==> src/rtl/usr_pkg.sv <==
// Shared types and helpers for the universal shift register.
package usr_pkg;

  typedef enum logic [2:0] {
    MODE_HOLD = 3'b000,
    MODE_SHL  = 3'b001,
    MODE_SHR  = 3'b010,
    MODE_LOAD = 3'b011,
    MODE_ROL  = 3'b100,
    MODE_ROR  = 3'b101,
    MODE_ASR  = 3'b110,
    MODE_RSVD = 3'b111
  } mode_e;

  typedef enum logic {
    IDLE = 1'b0,
    BUSY = 1'b1
  } state_e;

  // Modes that can be repeated as a multi-step burst.
  function automatic logic is_shift_mode(input logic [2:0] m);
    return (m == MODE_SHL) || (m == MODE_SHR) || (m == MODE_ROL) ||
           (m == MODE_ROR) || (m == MODE_ASR);
  endfunction

endpackage

==> src/rtl/usr_step_logic.sv <==
// Combinational next-register computation for one shift/rotate/load step.
module usr_step_logic
  import usr_pkg::*;
#(
  parameter int WIDTH = 4
) (
  input  logic [WIDTH-1:0] q,
  input  logic [WIDTH-1:0] d,
  input  logic [2:0]       mode,
  input  logic             ser_in,
  output logic [WIDTH-1:0] q_next
);

  // Select the next register value for the requested operation.
  always_comb begin
    q_next = q;
    case (mode)
      MODE_SHL:  q_next = {q[WIDTH-2:0], ser_in};
      MODE_SHR:  q_next = {ser_in, q[WIDTH-1:1]};
      MODE_LOAD: q_next = d;
      MODE_ROL:  q_next = {q[WIDTH-2:0], q[WIDTH-1]};
      MODE_ROR:  q_next = {q[0], q[WIDTH-1:1]};
      MODE_ASR:  q_next = {q[WIDTH-1], q[WIDTH-1:1]};
      default:   q_next = q;
    endcase
  end

endmodule

==> src/rtl/usr_param.sv <==
// Parametrised universal shift register with clock enable and burst shifting.
module usr_param
  import usr_pkg::*;
#(
  parameter int WIDTH = 4,
  parameter int CNT_W = 4
) (
  input  logic             clk,
  input  logic             rst,
  input  logic             en,
  input  logic [2:0]       mode,
  input  logic             ser_in,
  input  logic [WIDTH-1:0] d,
  input  logic             start,
  input  logic [CNT_W-1:0] cnt,
  output logic [WIDTH-1:0] q,
  output logic             so_msb,
  output logic             so_lsb,
  output logic             busy,
  output logic             done
);

  state_e           state, state_n;
  logic [WIDTH-1:0] q_r, q_n, step_q;
  logic [CNT_W-1:0] rem, rem_n;
  logic [2:0]       lmode, lmode_n, step_mode;
  logic             lser, lser_n, step_ser;
  logic             done_r, done_n;

  usr_step_logic #(.WIDTH(WIDTH)) u_step (
    .q      (q_r),
    .d      (d),
    .mode   (step_mode),
    .ser_in (step_ser),
    .q_next (step_q)
  );

  // Register update; reset aborts any burst without a done pulse.
  always_ff @(posedge clk) begin
    if (rst) begin
      state  <= IDLE;
      q_r    <= '0;
      rem    <= '0;
      lmode  <= MODE_HOLD;
      lser   <= 1'b0;
      done_r <= 1'b0;
    end else begin
      state  <= state_n;
      q_r    <= q_n;
      rem    <= rem_n;
      lmode  <= lmode_n;
      lser   <= lser_n;
      done_r <= done_n;
    end
  end

  // Next-state logic: a burst replays its latched mode while inputs are ignored.
  always_comb begin
    state_n   = state;
    q_n       = q_r;
    rem_n     = rem;
    lmode_n   = lmode;
    lser_n    = lser;
    done_n    = 1'b0;
    step_mode = mode;
    step_ser  = ser_in;

    if (state == BUSY) begin
      step_mode = lmode;
      step_ser  = lser;
    end else if (start && (cnt == '0)) begin
      step_mode = MODE_HOLD;
    end

    if (en) begin
      case (state)
        IDLE: begin
          q_n = step_q;
          if (start) begin
            if (is_shift_mode(mode) && (cnt != '0)) begin
              lmode_n = mode;
              lser_n  = ser_in;
              rem_n   = cnt - CNT_W'(1);
              if (cnt == CNT_W'(1)) begin
                done_n = 1'b1;
              end else begin
                state_n = BUSY;
              end
            end else begin
              done_n = 1'b1;
            end
          end
        end
        BUSY: begin
          q_n   = step_q;
          rem_n = rem - CNT_W'(1);
          if (rem == CNT_W'(1)) begin
            state_n = IDLE;
            done_n  = 1'b1;
          end
        end
        default: state_n = IDLE;
      endcase
    end
  end

  assign q      = q_r;
  assign so_msb = q_r[WIDTH-1];
  assign so_lsb = q_r[0];
  assign busy   = (state == BUSY);
  assign done   = done_r;

endmodule

==> config.mk <==
export PLATFORM = ihp-sg13g2
export DESIGN_NAME = usr_param
export DESIGN_NICKNAME = d
export VERILOG_FILES = /design/src/rtl/usr_pkg.sv /design/src/rtl/usr_step_logic.sv /design/src/rtl/usr_param.sv
export SDC_FILE = /design/constraint.sdc
export NUM_CORES = 1
export LEC_CHECK = 0
export ABC_AREA = 1
export ABC_CLOCK_PERIOD_IN_PS = 1100
export BUFFER_PORTS_ARGS = -buffer_cell sg13g2_buf_2
export CORE_MARGIN = 20
export CORE_UTILIZATION = 40
export CTS_BUF_LIST = sg13g2_buf_4 sg13g2_buf_8
export CTS_CLUSTER_DIAMETER = 200
export DETAILED_ROUTE_END_ITERATION = 10
export GPL_TIMING_DRIVEN = 0
export PLACE_DENSITY = 0.62
export SYNTH_ARGS = -nofsm -noshare
export SYNTH_HDL_FRONTEND = slang
export SYNTH_SLANG_ARGS = --single-unit
export TNS_END_PERCENT = 10
==> constraint.sdc <==
create_clock -name clk -period 1.1 [get_ports clk]
set_input_delay 0.165 -clock clk [delete_from_list [all_inputs] [get_ports clk]]
set_output_delay 0.165 -clock clk [all_outputs]
set_load 0.005 [all_outputs]
==> ihp-sg13g2_excerpts/config.mk <==
# Excerpt of ihp-sg13g2/config.mk
# A value set with ?= is a default, which the design's own settings replace.
export DONT_USE_CELLS += \
sg13g2_lgcp_1 \
sg13g2_sighold \
sg13g2_slgcp_1 \
sg13g2_dfrbp_2
export IO_PLACER_V ?= Metal2
export IO_PLACER_H ?= Metal3
export CORE_MARGIN ?= 17.5
export PLACE_DENSITY ?= 0.65
export MIN_ROUTING_LAYER    ?= Metal2
export MAX_ROUTING_LAYER    ?= Metal5
==> ihp-sg13g2_excerpts/tech.lef <==
# Excerpt of ihp-sg13g2/lef/sg13g2_tech.lef
LAYER Metal2
  TYPE ROUTING ;
  DIRECTION VERTICAL ;
  PITCH 0.48 ;
  WIDTH 0.20 ;
END Metal2
LAYER Metal3
  TYPE ROUTING ;
  DIRECTION HORIZONTAL ;
  PITCH 0.42 ;
  WIDTH 0.20 ;
END Metal3
LAYER Metal4
  TYPE ROUTING ;
  DIRECTION VERTICAL ;
  PITCH 0.48 ;
  WIDTH 0.20 ;
END Metal4
LAYER Metal5
  TYPE ROUTING ;
  DIRECTION HORIZONTAL ;
  PITCH 0.42 ;
  WIDTH 0.20 ;
END Metal5
# Excerpt of ihp-sg13g2/lef/sg13g2_stdcell.lef
SITE CoreSite
  CLASS CORE ;
  SIZE 0.48 BY 3.78 ;
END CoreSite
==> ihp-sg13g2_excerpts/setRC.tcl <==
# Excerpt of ihp-sg13g2/setRC.tcl
# Resistance in kohm and capacitance in pF, per um of wire. Final timing uses extracted values instead.
set_layer_rc -layer Metal2 -resistance 2.53519E-03 -capacitance 1.69121E-04
set_layer_rc -layer Metal3 -resistance 1.54329E-03 -capacitance 1.82832E-04
set_layer_rc -layer Metal4 -resistance 6.31424E-04 -capacitance 1.66454E-04
set_layer_rc -layer Metal5 -resistance 6.84051E-04 -capacitance 8.57431E-05
set_wire_rc -signal -resistance 2.07259E-03 -capacitance 1.73072E-04
set_wire_rc -clock -resistance 2.48603E-03 -capacitance 1.44812E-04
==> ihp-sg13g2_excerpts/cells.lib <==
/* An excerpt, not the whole library; the values are those that the flow read. Cells: for some kinds
   of gate, the type with the most instances after synthesis of run 1. Some cells of the worst setup
   path after layout of run 1 are included. Some of that path's arcs have their delay table, with
   only the index points near the path's slews and loads. Other cells, attributes and tables are
   omitted. */
/* ihp-sg13g2/lib/sg13g2_stdcell_typ_1p20V_25C.lib */
library (sg13g2_stdcell_typ_1p20V_25C) {
  delay_model : table_lookup;
  capacitive_load_unit (1,pf);
  leakage_power_unit : "1pW";
  time_unit : "1ns";
  voltage_unit : "1V";
  nom_temperature : 25;
  nom_voltage : 1.2;
  operating_conditions (sg13g2_stdcell_typ_1p20V_25C) {
    process : 1;
    temperature : 25;
    voltage : 1.2;
  }
  lu_table_template (TIMING_DELAY_7x7ds1) {
    variable_1 : input_net_transition;
    variable_2 : total_output_net_capacitance;
  }
  cell (sg13g2_a21oi_1) {
    area : 9.072;
    cell_leakage_power : 114.477;
    pin (Y) {
      direction : "output";
      function : "!((A1*A2)+B1)";
      max_capacitance : 0.3;
    }
    pin (A1) {
      direction : "input";
      capacitance : 0.00301392;
    }
    pin (A2) {
      direction : "input";
      capacitance : 0.00304949;
    }
    pin (B1) {
      direction : "input";
      capacitance : 0.00287829;
    }
  }
  cell (sg13g2_buf_1) {
    area : 7.2576;
    pin (X) {
      direction : "output";
      function : "A";
      max_capacitance : 0.3;
      timing () {
        related_pin : "A";
        timing_sense : positive_unate;
        timing_type : combinational;
        cell_fall (TIMING_DELAY_7x7ds1) {
          index_1 ("0.0186, 0.0966");
          index_2 ("0.001, 0.0234");
          values ( \
            "0.0526983, 0.107891", \
            "0.0854813, 0.142136" \
          );
        }
      }
    }
    pin (A) {
      direction : "input";
      capacitance : 0.00226339;
    }
  }
  cell (sg13g2_buf_2) {
    area : 9.072;
    pin (X) {
      direction : "output";
      function : "A";
      max_capacitance : 0.6;
      timing () {
        related_pin : "A";
        timing_sense : positive_unate;
        timing_type : combinational;
        cell_fall (TIMING_DELAY_7x7ds1) {
          index_1 ("0.0186, 0.0966");
          index_2 ("0.001, 0.0468");
          values ( \
            "0.0610477, 0.122568", \
            "0.0973287, 0.160149" \
          );
        }
      }
    }
    pin (A) {
      direction : "input";
      capacitance : 0.00261926;
    }
  }
  cell (sg13g2_inv_1) {
    area : 5.4432;
    cell_leakage_power : 63.0032;
    pin (Y) {
      direction : "output";
      function : "!(A)";
      max_capacitance : 0.3;
    }
    pin (A) {
      direction : "input";
      capacitance : 0.00286745;
    }
  }
  cell (sg13g2_nand2_1) {
    area : 7.2576;
    cell_leakage_power : 81.2456;
    pin (Y) {
      direction : "output";
      function : "!(A*B)";
      max_capacitance : 0.3;
    }
    pin (A) {
      direction : "input";
      capacitance : 0.00288593;
    }
    pin (B) {
      direction : "input";
      capacitance : 0.00297812;
    }
  }
  cell (sg13g2_nand2_2) {
    area : 10.8864;
    pin (Y) {
      direction : "output";
      function : "!(A*B)";
      max_capacitance : 0.6;
      timing () {
        related_pin : "A";
        timing_sense : negative_unate;
        timing_type : combinational;
        cell_fall (TIMING_DELAY_7x7ds1) {
          index_1 ("0.0186, 0.0966");
          index_2 ("0.001, 0.0468");
          values ( \
            "0.027759, 0.128487", \
            "0.0486642, 0.169885" \
          );
        }
      }
    }
    pin (A) {
      direction : "input";
      capacitance : 0.00559162;
    }
    pin (B) {
      direction : "input";
      capacitance : 0.00571313;
    }
  }
  cell (sg13g2_nand3_1) {
    area : 9.072;
    pin (Y) {
      direction : "output";
      function : "!(A*B*C)";
      max_capacitance : 0.3;
      timing () {
        related_pin : "B";
        timing_sense : negative_unate;
        timing_type : combinational;
        cell_fall (TIMING_DELAY_7x7ds1) {
          index_1 ("0.0186, 0.0966");
          index_2 ("0.001, 0.0234, 0.039");
          values ( \
            "0.0533148, 0.188643, 0.281644", \
            "0.0793009, 0.223065, 0.316535" \
          );
        }
      }
    }
    pin (A) {
      direction : "input";
      capacitance : 0.00287977;
    }
    pin (B) {
      direction : "input";
      capacitance : 0.00300949;
    }
    pin (C) {
      direction : "input";
      capacitance : 0.00297917;
    }
  }
  cell (sg13g2_nor2_1) {
    area : 7.2576;
    cell_leakage_power : 82.9235;
    pin (Y) {
      direction : "output";
      function : "!(A+B)";
      max_capacitance : 0.3;
    }
    pin (A) {
      direction : "input";
      capacitance : 0.00304068;
    }
    pin (B) {
      direction : "input";
      capacitance : 0.00291906;
    }
  }
  cell (sg13g2_nor2_2) {
    area : 10.8864;
    pin (Y) {
      direction : "output";
      function : "!(A+B)";
      max_capacitance : 0.3;
      timing () {
        related_pin : "A";
        timing_sense : negative_unate;
        timing_type : combinational;
        cell_rise (TIMING_DELAY_7x7ds1) {
          index_1 ("0.0186, 0.0966, 0.174");
          index_2 ("0.001, 0.0234, 0.039");
          values ( \
            "0.0393946, 0.106203, 0.15156", \
            "0.0627281, 0.136898, 0.183051", \
            "0.0745904, 0.16073, 0.209575" \
          );
        }
      }
    }
    pin (A) {
      direction : "input";
      capacitance : 0.00580332;
    }
    pin (B) {
      direction : "input";
      capacitance : 0.00560432;
    }
  }
}
==> Cells and area after synthesis of run 1, for the excerpt's cell types <==
{ "synth_cells_by_type": {"columns": ["cell_type", "count", "total_area_um2"], "rows": [
  ["nand2_1", 34, 246.8],
  ["inv_1", 23, 125.2],
  ["a21oi_1", 20, 181.4],
  ["nor2_1", 15, 108.9],
  ["nand3_1", 12, 108.9],
  ["nand2_2", 6, 65.3],
  ["buf_1", 3, 21.8],
  ["nor2_2", 2, 21.8],
  ["other types (12)", 50, 1041.5],
  ["all cells", 165, 1921.4]
]} }

==> Worst setup path after layout of run 1, arc by arc <==
Loads are pin plus wire capacitance. Wire resistance can move a delay away from a plain table lookup.
{ "layout_path_start": {"path_kind": "input-to-reg", "input_arrival_ns": 0.1650} }
{ "layout_arcs": {"columns": ["cell_type", "arc", "edges", "input_wire_delay_ns", "in_slew_ns", "fanout", "output_load_pF", "arc_delay_ns", "t_out_ns"], "rows": [
  ["buf_2", "A->X", "fall->fall", 0.0000, 0.0001, 3, 0.0178, 0.0749, 0.2399],
  ["nor2_2", "A->Y", "fall->rise", 0.0002, 0.0386, 3, 0.0157, 0.0904, 0.3305],
  ["nand3_1", "A->Y", "rise->fall", 0.0001, 0.0819, 1, 0.0052, 0.0920, 0.4226],
  ["buf_4", "A->X", "fall->fall", 0.0000, 0.0748, 6, 0.0393, 0.1158, 0.5384],
  ["nand2_2", "B->Y", "fall->rise", 0.0007, 0.0446, 1, 0.0073, 0.0426, 0.5817],
  ["nand2_2", "A->Y", "rise->fall", 0.0000, 0.0324, 4, 0.0271, 0.0909, 0.6726],
  ["buf_1", "A->X", "fall->fall", 0.0001, 0.0921, 1, 0.0086, 0.1028, 0.7756],
  ["nand2_1", "B->Y", "fall->rise", 0.0002, 0.0374, 2, 0.0071, 0.0512, 0.8270],
  ["nand3_1", "B->Y", "rise->fall", 0.0000, 0.0456, 1, 0.0076, 0.1030, 0.9300],
  ["nand2_2", "A->Y", "fall->rise", 0.0001, 0.0856, 3, 0.0142, 0.0614, 0.9915],
  ["nand2_1", "A->Y", "rise->fall", 0.0002, 0.0560, 1, 0.0036, 0.0531, 1.0447],
  ["nand2_1", "A->Y", "fall->rise", 0.0000, 0.0389, 1, 0.0066, 0.0457, 1.0904],
  ["nor2b_2", "A->Y", "rise->fall", 0.0001, 0.0447, 1, 0.0075, 0.0357, 1.1262],
  ["nor2_2", "A->Y", "fall->rise", 0.0001, 0.0297, 1, 0.0036, 0.0504, 1.1767]
]} }
{ "layout_capture": {"arrival_ns": 1.1767, "required_time_ns": 1.1574, "setup_slack_ns": -0.0193} }

==> results.py, run 1 <==
metrics = {
    "power_and_ir_drop": {
        "power.total_mw": 1.28,
        "power_leakage_nw": 128,
        "pwr_density_cell_nw_per_um2": 507,
        "peakVddDrop_uv": 9100,
    },
    "detailed_routing": {
        "drt_iter0_drc": 46,
        "wirelength_um": 3970,
        "wl_per_cell_um": 18.2,
        "vias_per_cell": 5.24,
        "route.vias.total": 1142,
        "drc": 0,
        "final_antenna_net_count": 0,
        "dr.pass1.iters": 4,
    },
    "global_route": {
        "globalRoute.busiestLayer": "Metal2",
        "gr-usage-metal3_pct": 6.91,
        "use_metal4_pct": 0,
        "antenna_found_initial": 0,
        "grt_overflow": 0,
        "grt_first_pass_wirelength_um": 6610,
        "gr-usage-metal2_pct": 12.7,
        "grt_pass1_vias": 1131,
        "grt_util_all_layers_pct": 4.71,
        "grt_max_degree": 9,
    },
    "clocking": {
        "clk_latency_ps": 170,
        "clkSinkCount": 14,
        "ctsHoldBuffers": 0,
        "clk_pin_slew_ps": 50,
        "root_buffer": "buf_4",
        "cts_made_buffers": 3,
        "cts.path.max_buffers": 2,
        "cts_tree": "built",
        "cts_max_level": 1,
    },
    "setup_path": {
        "critPathBufInv": 3,
        "slowest_delay_ps": 120,
        "cp.required_ps": 1160,
        "path_cells": "buf_2 > nor2_2 > nand3_1 > buf_4 > nand2_2 > nand2_2 > buf_1 > nand2_1 > nand3_1 > nand2_2 > nand2_1 > nand2_1 > nor2b_2 > nor2_2",
        "worst_ep_arrival_time_ps": 1180,
        "cp_max_fo": 6,
        "crit_path_end_kind": "register",
        "cp-start-kind": "primary input",
        "crit_family": "simple AND/OR/NAND/NOR gates",
        "worstSetupPathType": "primary input to register",
        "crit_slowest_cell": "buf_4",
    },
    "final_layout": {
        "syn2layout_area_growth_pct": 31.1,
        "drive_gt1_share_pct": 27.1,
        "diodes": 0,
        "postLayoutCellArea_um2": 2520,
        "nets": 236,
        "finalNonFillerCells": 218,
        "fill_cells": 284,
    },
    "floorplanning": {
        "tapCellCount": 0,
        "die_w_um": 109,
        "die_h_um": 109,
        "rows": 17,
        "initial_utilization_pct": 43.3,
        "dieArea_um2": 11900,
        "io_pins": 24,
        "core_um2": 4440,
    },
    "timing": {
        "period_minus_slack_ps": 1120,
        "fin_tns_setup_ps": -44.1,
        "fin_crit_sh_pct": 102,
        "drv_fanout": 0,
        "drv_slew": 0,
        "skew_ps": 0.748,
        "relSlewSlack_pct": 91.8,
        "fmax_mhz": 893,
        "setup_violations": 3,
        "hold_viol": 0,
        "worst-slew-pin-transition_ps": 205,
        "holdWs_ps": 144,
        "rsz0062_at_grt": "yes",
        "setup_ws_ps": -19.3,
    },
    "place": {
        "io_buffers": 23,
        "dpl_cell_area_um2": 2240,
        "placedCellCount": 203,
        "place.gp.congestion": 0.483,
        "hpwl_um": 3130,
    },
    "logic_synthesis": {
        "synth_common_cells": "34 x nand2_1, 23 x inv_1, 20 x a21oi_1, 15 x nor2_1, 14 x dfrbpq_1",
        "synthesis.area_um2": 1920,
        "avgSynthCellArea_um2": 11.6,
        "synth_top_area_cell": "dfrbpq_1",
        "ys.flop_type": "dfrbpq_1",
        "synth.top_cell.area_share_pct": 35.7,
        "postSynthCellCount": 165,
        "yosys_warnings": 1,
        "synth.yosys.seq_area_share_pct": 35.7,
        "synthTopCellsByArea": "dfrbpq_1 36%, nand2_1 13%, a21oi_1 9.4%",
        "synth_seq_cells": 14,
        "yosysMostFrequentCell": "nand2_1",
        "synthDistinctLibCells": 20,
    },
    "status": {
        "violations": "negative setup slack",
        "status": "finished, violations left",
    },
    "hold_path": {
        "hold_class": "primary input to register",
    },
    "run": {
        "max_cap_violations": 0,
    },
}
-- layer usage --
layer	vias to the layer above	routed length [um]
Metal5	-	0
Metal2	487	2310
Metal1	632	-
Metal4	0	76
Metal3	23	1590
-- kinds of logic after synthesis --
| kind of cell | count (synthesis) | share of synthesized area (%) |
|---|---|---|
| AND/OR/NAND/NOR | 87 | 37.4 |
| AO/OA/AOI/OAI | 34 | 16.6 |
| buffers and inverters | 26 | 7.65 |
| flip-flops | 14 | 35.7 |
| XOR/XNOR | 3 | 2.27 |
| other | 1 | 0.378 |
-- stage by stage --
stage / worst slack (ps) / util, %
CTS: 0.600 / 55.7
detailed placement: -317 / 50.4
floorplan: -12.4 / -
global placement: -270 / 50.1
finish: -19.3 / 56.7
global route: -115 / 56.7
-- where the power goes --
part	switching, mW	total, mW	internal (mW)
Combinational	0.163	0.308	0.145
Sequential	0.0228	0.764	0.741
Clock	0.105	0.205	0.101
-- registers in the layout, indices dropped and copies added (netlist names) --
signal and count:
busy 1, lmode 3, rem 4, lser 1
done 1, q 4
-- what timing repair did --
action,in CTS,in global routing
resized for setup,18,6
setup buffers,11,1
setup endpoints to repair,9,4
pin swaps,10,4
-- final timing paths --
check	startpoint	end	slack (ps)	depth (start not counted)
setup / recovery	cnt[1]	q[2]$_SDFFE_PP0P_	-20	14
hold / removal	rst	rem[0]$_SDFFE_PP0P_	140	2
setup reg to reg	busy$_SDFFE_PP0P_	q[2]$_SDFFE_PP0P_	0	11
hold reg to reg	lser$_SDFFE_PP0P_	lser$_SDFFE_PP0P_	300	2
-- cells in the final DEF (no fill, tap or decap) --
| cell type | synthesis | final |
|---|---|---|
| nand2_1 | 34 | 27 |
| buf_2 | 0 | 26 |
| inv_1 | 23 | 23 |
| a21oi_1 | 20 | 19 |
| tiehi | 1 | 14 |
| nand2_2 | 6 | 13 |
| dfrbpq_1 | 14 | 13 |
| nor2_1 | 15 | 12 |
| nand3_1 | 12 | 12 |
| o21ai_1 | 12 | 12 |
| buf_1 | 3 | 9 |
| nor2b_1 | 11 | 7 |
| nor2_2 | 2 | 5 |
| buf_4 | 0 | 5 |
| nor2b_2 | 0 | 4 |
| nor3_1 | 3 | 3 |
| buf_8 | 0 | 2 |
| xnor2_1 | 2 | 2 |
| a21oi_2 | 1 | 2 |
| and2_1 | 2 | 2 |
| nor4_1 | 1 | 1 |
| a221oi_1 | 1 | 1 |
| nand4_1 | 1 | 1 |
| xor2_1 | 1 | 1 |
| dfrbpq_2 | 0 | 1 |
| buf_16 | 0 | 1 |
-- layout make-up --
cell class	instances	area, um^2	share of cell area [%]
Multi-Input combinational cell	124	1140	45.2
Sequential cell	14	688	27.3
Timing Repair Buffer	37	385	15.3
Inverter	23	125	4.97
Tie cell	14	102	4.03
Clock buffer	3	43.5	1.73
Buffer	3	38.1	1.51
(Power assumes the default switching activity.)
==> run 2: changes to the inputs <==
--- a/config.mk
+++ b/config.mk
@@ -6,7 +6,7 @@
 export NUM_CORES = 1
 export LEC_CHECK = 0
 export ABC_AREA = 1
-export ABC_CLOCK_PERIOD_IN_PS = 1100
+export ABC_CLOCK_PERIOD_IN_PS = 1400
 export BUFFER_PORTS_ARGS = -buffer_cell sg13g2_buf_2
 export CORE_MARGIN = 20
 export CORE_UTILIZATION = 40
@@ -14,7 +14,7 @@
 export CTS_CLUSTER_DIAMETER = 200
 export DETAILED_ROUTE_END_ITERATION = 10
 export GPL_TIMING_DRIVEN = 0
-export PLACE_DENSITY = 0.62
+export PLACE_DENSITY = 0.6
 export SYNTH_ARGS = -nofsm -noshare
 export SYNTH_HDL_FRONTEND = slang
 export SYNTH_SLANG_ARGS = --single-unit
==> constraint.sdc (replaced) <==
create_clock -name clk -period 1.4 [get_ports clk]
set_input_delay 0.21 -clock clk [delete_from_list [all_inputs] [get_ports clk]]
set_output_delay 0.21 -clock clk [all_outputs]
set_load 0.005 [all_outputs]
==> results.py, run 2 (synthesized netlist as in run 1, its figures left out) <==
metrics = {
    "status": {
        "status": "finished clean",
    },
    "floorplanning": {
        "die_h_um": 109,
        "tapCellCount": 0,
        "core_um2": 4440,
        "rows": 17,
        "die_w_um": 109,
        "io_pins": 24,
        "initial_utilization_pct": 43.3,
        "dieArea_um2": 11900,
    },
    "clocking": {
        "cts_max_level": 1,
        "cts_made_buffers": 3,
        "clk_pin_slew_ps": 50,
        "cts_tree": "built",
        "clk_latency_ps": 170,
        "cts.path.max_buffers": 2,
        "ctsHoldBuffers": 0,
        "clkSinkCount": 14,
        "root_buffer": "buf_4",
    },
    "place": {
        "placedCellCount": 203,
        "hpwl_um": 3180,
        "io_buffers": 23,
        "place.gp.congestion": 0.486,
    },
    "hold_path": {
        "holdCritStartpoint": "rst",
        "hold_class": "primary input to register",
        "holdPathStages": 2,
        "worstHoldEndpoint": "rem[0]$_SDFFE_PP0P_",
    },
    "global_route": {
        "antenna_found_initial": 0,
        "grt_util_all_layers_pct": 4.58,
        "grt_first_pass_wirelength_um": 6340,
        "grt_overflow": 0,
        "grt_max_degree": 9,
        "grt_pass1_vias": 1092,
    },
    "timing": {
        "fin_crit_sh_pct": 90.4,
        "period_minus_slack_ps": 1270,
        "worst-slew-pin-transition_ps": 252,
        "setup_violations": 0,
        "drv_fanout": 0,
        "fin_tns_setup_ps": 0,
        "skew_ps": 1.14,
        "drv_slew": 0,
        "relSlewSlack_pct": 90.0,
        "rsz0062_at_grt": "no",
        "hold_viol": 0,
        "holdWs_ps": 189,
        "fmax_mhz": 790,
    },
    "setup_path": {
        "r2r-start": "busy$_SDFFE_PP0P_",
        "slowest_delay_ps": 250,
        "reg2reg_depth": 8,
        "r2r_setup_slack_ps": 180,
        "critPathLaunch": "cnt[1]",
        "cp.required_ps": 1450,
        "path_common_cell": "nand2_1",
        "crit_path_end_kind": "register",
        "cp_max_fo": 6,
        "cp-start-kind": "primary input",
        "worstSetupPathType": "primary input to register",
        "r2r-end": "q[0]$_SDFFE_PP0P_",
        "crit_slowest_cell": "nand3_1",
        "worst_ep_arrival_time_ps": 1320,
        "path_cells": "buf_2 > nor2_2 > nand3_1 > a21oi_1 > nand3_1 > nand2_1 > nand2_1 > nand2_1 > nor2b_1 > nor2_1",
    },
    "detailed_routing": {
        "dr_wl_metal3_um": 1540,
        "route.vias.total": 1078,
        "wl_per_cell_um": 18.2,
        "vias_per_cell": 5.18,
        "dr.pass1.iters": 4,
        "wl_metal2_um": 2170,
        "wirelength_um": 3780,
        "wl_metal4_um": 66,
        "drt_iter0_drc": 39,
        "drc": 0,
        "final_antenna_net_count": 0,
    },
    "final_layout": {
        "drive_gt1_share_pct": 19.2,
        "syn2layout_area_growth_pct": 20.2,
        "layout_commonest_cell": "nand2_1",
        "regArea_um2": 688,
        "diodes": 0,
        "nets": 226,
        "fill_cells": 292,
        "finalNonFillerCells": 208,
        "mostFrequentLayoutCells": "33 x nand2_1, 25 x buf_2, 23 x inv_1",
        "multi_input_area_um2": 1090,
        "fin_util_pct": 52.0,
    },
    "run": {
        "max_cap_violations": 0,
    },
    "power_and_ir_drop": {
        "power_leakage_nw": 137,
        "peakVddDrop_uv": 3060,
        "pwr_density_cell_nw_per_um2": 417,
    },
}
-- run 2: cell types whose count changed in the layout (fill, tap and decap cells not counted), sizes merged --
cell and delta:
buf -10
-- run 2: worst max-delay path, delay by kind of cell --
family	cells	cell delay, ps
buf+inv	1	80
compound gates	1	240
simple gates	8	790
-- run 2: through the flow --
stage	area (um^2)	setup WS (ps)	power (mW)
after floorplan	2020	243	0.736
after global placement	2220	-5.55	0.802
after detailed placement	2240	-36.2	0.808
after CTS	2280	58.7	0.972
after global routing	2310	9.28	1.02
final	2310	134	0.963
-- run 2: timing repair --
action / 4_1_cts / 5_1_grt
pin swaps: 0 / 3
resized for setup: 1 / 3
endpoints found under the setup margin: 2 / 8
hold endpoints to repair: 0 / 0
setup buffers: 0 / 2
-- run 2: final cells by class --
type                            count  share of cell area, %
Buffer                              3                  0.943
Clock buffer                        3                   1.89
Inverter                           23                   5.42
Multi-Input combinational cell    124                   47.1
Sequential cell                    14                   29.8
Tie cell                           14                   4.40
Timing Repair Buffer               27                   10.4
-- run 2: per-layer routing --
layer,vias up,part of all wire (%),global-route usage [%]
Metal1,609,-,-
Metal2,452,57,12.3
Metal3,17,41,6.76
Metal4,0,1.7,0
Metal5,-,0,0
-- run 2: worst max path at each step --
stage / endpoint / slack [ps]
after floorplan: q[0]$_SDFFE_PP0P_ / 240
after global placement: q[1]$_SDFFE_PP0P_ / -6
after detailed placement: q[1]$_SDFFE_PP0P_ / -40
after CTS: q[0]$_SDFFE_PP0P_ / 60
after global routing: q[2]$_SDFFE_PP0P_ / 9
final: q[1]$_SDFFE_PP0P_ / 130
-- run 2: power by group --
part           switching, mW  total (mW)  internal, mW
logic                  0.114       0.203        0.0888
registers             0.0183       0.600         0.582
clock network         0.0805       0.160        0.0792
==> run 3: changes to the inputs <==
--- a/config.mk
+++ b/config.mk
@@ -5,7 +5,6 @@
 export SDC_FILE = /design/constraint.sdc
 export NUM_CORES = 1
 export LEC_CHECK = 0
-export ABC_AREA = 1
 export ABC_CLOCK_PERIOD_IN_PS = 1400
 export BUFFER_PORTS_ARGS = -buffer_cell sg13g2_buf_2
 export CORE_MARGIN = 20
@@ -14,7 +13,7 @@
 export CTS_CLUSTER_DIAMETER = 200
 export DETAILED_ROUTE_END_ITERATION = 10
 export GPL_TIMING_DRIVEN = 0
-export PLACE_DENSITY = 0.6
+export PLACE_DENSITY = 0.59
 export SYNTH_ARGS = -nofsm -noshare
 export SYNTH_HDL_FRONTEND = slang
 export SYNTH_SLANG_ARGS = --single-unit
==> results.py, run 3 <==
metrics = {
    "power_and_ir_drop": {
        "intPower_uw": 760,
        "power.total_uw": 970,
        "p_switching_uw": 210,
        "power_leakage_nw": 155,
        "clockPowerShare_pct": 17.0,
        "p_seq_share_pct": 60.6,
        "peakVddDrop_uv": 2710,
        "combPwrFrac_pct": 22.4,
        "pwr_density_cell_nw_per_um2": 385,
        "p_sw_share_pct": 21.6,
    },
    "detailed_routing": {
        "wl_metal4_um": 121,
        "route.vias.total": 1198,
        "dr_wl_metal3_um": 1910,
        "wl_per_cell_um": 22.7,
        "drt_iter0_drc": 80,
        "final_antenna_net_count": 0,
        "wirelength_um": 4480,
        "wl_metal2_um": 2450,
        "dr.pass1.iters": 4,
        "drc": 0,
        "vias_per_cell": 6.08,
    },
    "logic_synthesis": {
        "yosysMostFrequentCell": "nand2_1",
        "yosys_warnings": 1,
        "synthTopCellsByArea": "dfrbpq_1 33%, a21oi_1 7.0%, nand2_1 6.0%",
        "synth.yosys.seq_area_share_pct": 33.2,
        "synth.top_cell.area_share_pct": 33.2,
        "postSynthCellCount": 147,
        "avgSynthCellArea_um2": 14.1,
        "synth_top_area_cell": "dfrbpq_1",
        "synth_seq_cells": 14,
        "synth_common_cells": "17 x nand2_1, 16 x a21oi_1, 14 x dfrbpq_1, 13 x o21ai_1, 10 x inv_1",
        "synthDistinctLibCells": 32,
        "synthesis.area_um2": 2070,
        "ys.flop_type": "dfrbpq_1",
    },
    "timing": {
        "setup_violations": 0,
        "rsz0062_at_grt": "yes",
        "fmax_mhz": 717,
        "relSlewSlack_pct": 90.6,
        "fin_crit_sh_pct": 99.6,
        "drv_slew": 0,
        "fin_tns_setup_ps": 0,
        "hold_viol": 0,
        "skew_ps": 6.40,
        "drv_fanout": 0,
        "worst-slew-pin-transition_ps": 236,
        "period_minus_slack_ps": 1390,
    },
    "setup_path": {
        "cp.required_ps": 1440,
        "worst_ep_arrival_time_ps": 1430,
        "worstSetupPathType": "register to register",
        "cp-start-kind": "register",
        "crit_path_end_kind": "register",
        "cp_max_fo": 8,
    },
    "final_layout": {
        "diodes": 0,
        "mostFrequentLayoutCells": "23 x buf_2, 17 x nand2_1, 16 x a21oi_1",
        "fin_util_pct": 51.8,
        "nets": 215,
        "drive_gt1_share_pct": 19.8,
        "layout_commonest_cell": "buf_2",
        "finalNonFillerCells": 197,
        "syn2layout_area_growth_pct": 21.9,
    },
    "global_route": {
        "grt_pass1_vias": 1163,
        "grt_max_degree": 9,
        "antenna_found_initial": 0,
        "grt_util_all_layers_pct": 5.04,
        "grt_overflow": 0,
        "grt_first_pass_wirelength_um": 7030,
    },
    "clocking": {
        "clkSinkCount": 14,
        "clk_pin_slew_ps": 50,
        "ctsHoldBuffers": 0,
        "cts.path.max_buffers": 2,
        "root_buffer": "buf_4",
        "cts_max_level": 1,
        "cts_made_buffers": 3,
        "clk_latency_ps": 180,
        "cts_tree": "built",
    },
    "place": {
        "hpwl_um": 3640,
        "io_buffers": 22,
        "placedCellCount": 191,
        "place.gp.congestion": 0.494,
    },
    "status": {
        "status": "finished clean",
    },
    "hold_path": {
        "hold_class": "primary input to register",
    },
    "floorplanning": {
        "initial_utilization_pct": 42.5,
        "tapCellCount": 0,
        "die_h_um": 112,
        "core_um2": 4870,
        "dieArea_um2": 12500,
        "rows": 18,
        "die_w_um": 112,
        "io_pins": 24,
    },
    "run": {
        "max_cap_violations": 0,
    },
}
==> run 3: cell types whose count changed after synthesis, sizes merged, moves of 6 or more <==
| cell | before | now |
|---|---|---|
| nand2 | 40 | 18 |
| inv | 23 | 10 |
| nor2 | 17 | 7 |
| buf | 3 | 10 |
| mux2 | 0 | 7 |
| nor2b | 11 | 4 |
| a221oi | 1 | 7 |
| nand3 | 12 | 6 |
==> run 3: what timing repair did <==
item,CTS,global route
setup buffers,3,0
cloned,0,0
endpoints found under the setup margin,4,8
pin swaps,1,0
gates resized for setup,5,3
==> run 3: cell type report <==
class                      count  area (um^2)
fill                         306         2350
multi-input combinational    112         1160
sequential                    14          688
timing repair buffer          34          308
buffer                        10          160
tie                           14          102
inverter                      10         54.4
clock buffer                   3         43.5
==> run 3: routing by layer <==
layer	vias up	share of wire (%)	GRT usage, %
Metal2	551	55	13.5
Metal3	29	43	7.47
Metal5	-	0	0
Metal1	618	-	-
Metal4	0	2.7	0
==> run 3: final timing paths <==
path	end	from	cells after the start	slack [ps]
setup / recovery	q[2]$_SDFFE_PP0P_	busy$_SDFFE_PP0P_	9	6
hold / removal	rem[0]$_SDFFE_PP0P_	rst	2	190
setup reg to reg	q[2]$_SDFFE_PP0P_	busy$_SDFFE_PP0P_	9	6
hold reg to reg	rem[2]$_SDFFE_PP0P_	rem[2]$_SDFFE_PP0P_	2	310
==> run 3: worst max-delay path, stage by stage, from the launching register on <==
cell	delay [ps]
dfrbpq_2	220
buf_16	80
buf_4	110
mux2_2	210
buf_8	90
buf_4	90
nand3_1	60
nand4_1	170
buf_1	120
a221oi_1	120
==> run 3: logic make-up (layout without fill, tap and decap cells) <==
kind of cell           count (synthesis)  after routing  synth area share, %
flip-flops                            14             14                 33.2
buffers and inverters                 20             57                 10.4
other                                  1             14                0.351
XOR/XNOR                               2              2                 1.40
multiplexers                           7              7                 6.23
AO/OA/AOI/OAI                         41             41                 20.6
AND/OR/NAND/NOR                       62             62                 27.8
==> run 3: per-stage QoR <==
stage	worst slack (ps)	cell area [um^2]	hold slack, ps
final	5.53	2520	187
after global routing	-47.5	2520	179
after CTS	19.8	2500	180
after detailed placement	-213	2430	301
after global placement	161	2360	301
after floorplan	278	2160	266
==> run 3: power by group through the flow <==
stage / clock network (mW) / logic (mW) / registers [mW]
after global routing: 0.186 / 0.238 / 0.591
after CTS: 0.173 / 0.213 / 0.588
final: 0.165 / 0.217 / 0.588
after global placement: 0 / 0.197 / 0.596
after detailed placement: 0 / 0.206 / 0.596
after floorplan: 0 / 0.137 / 0.592
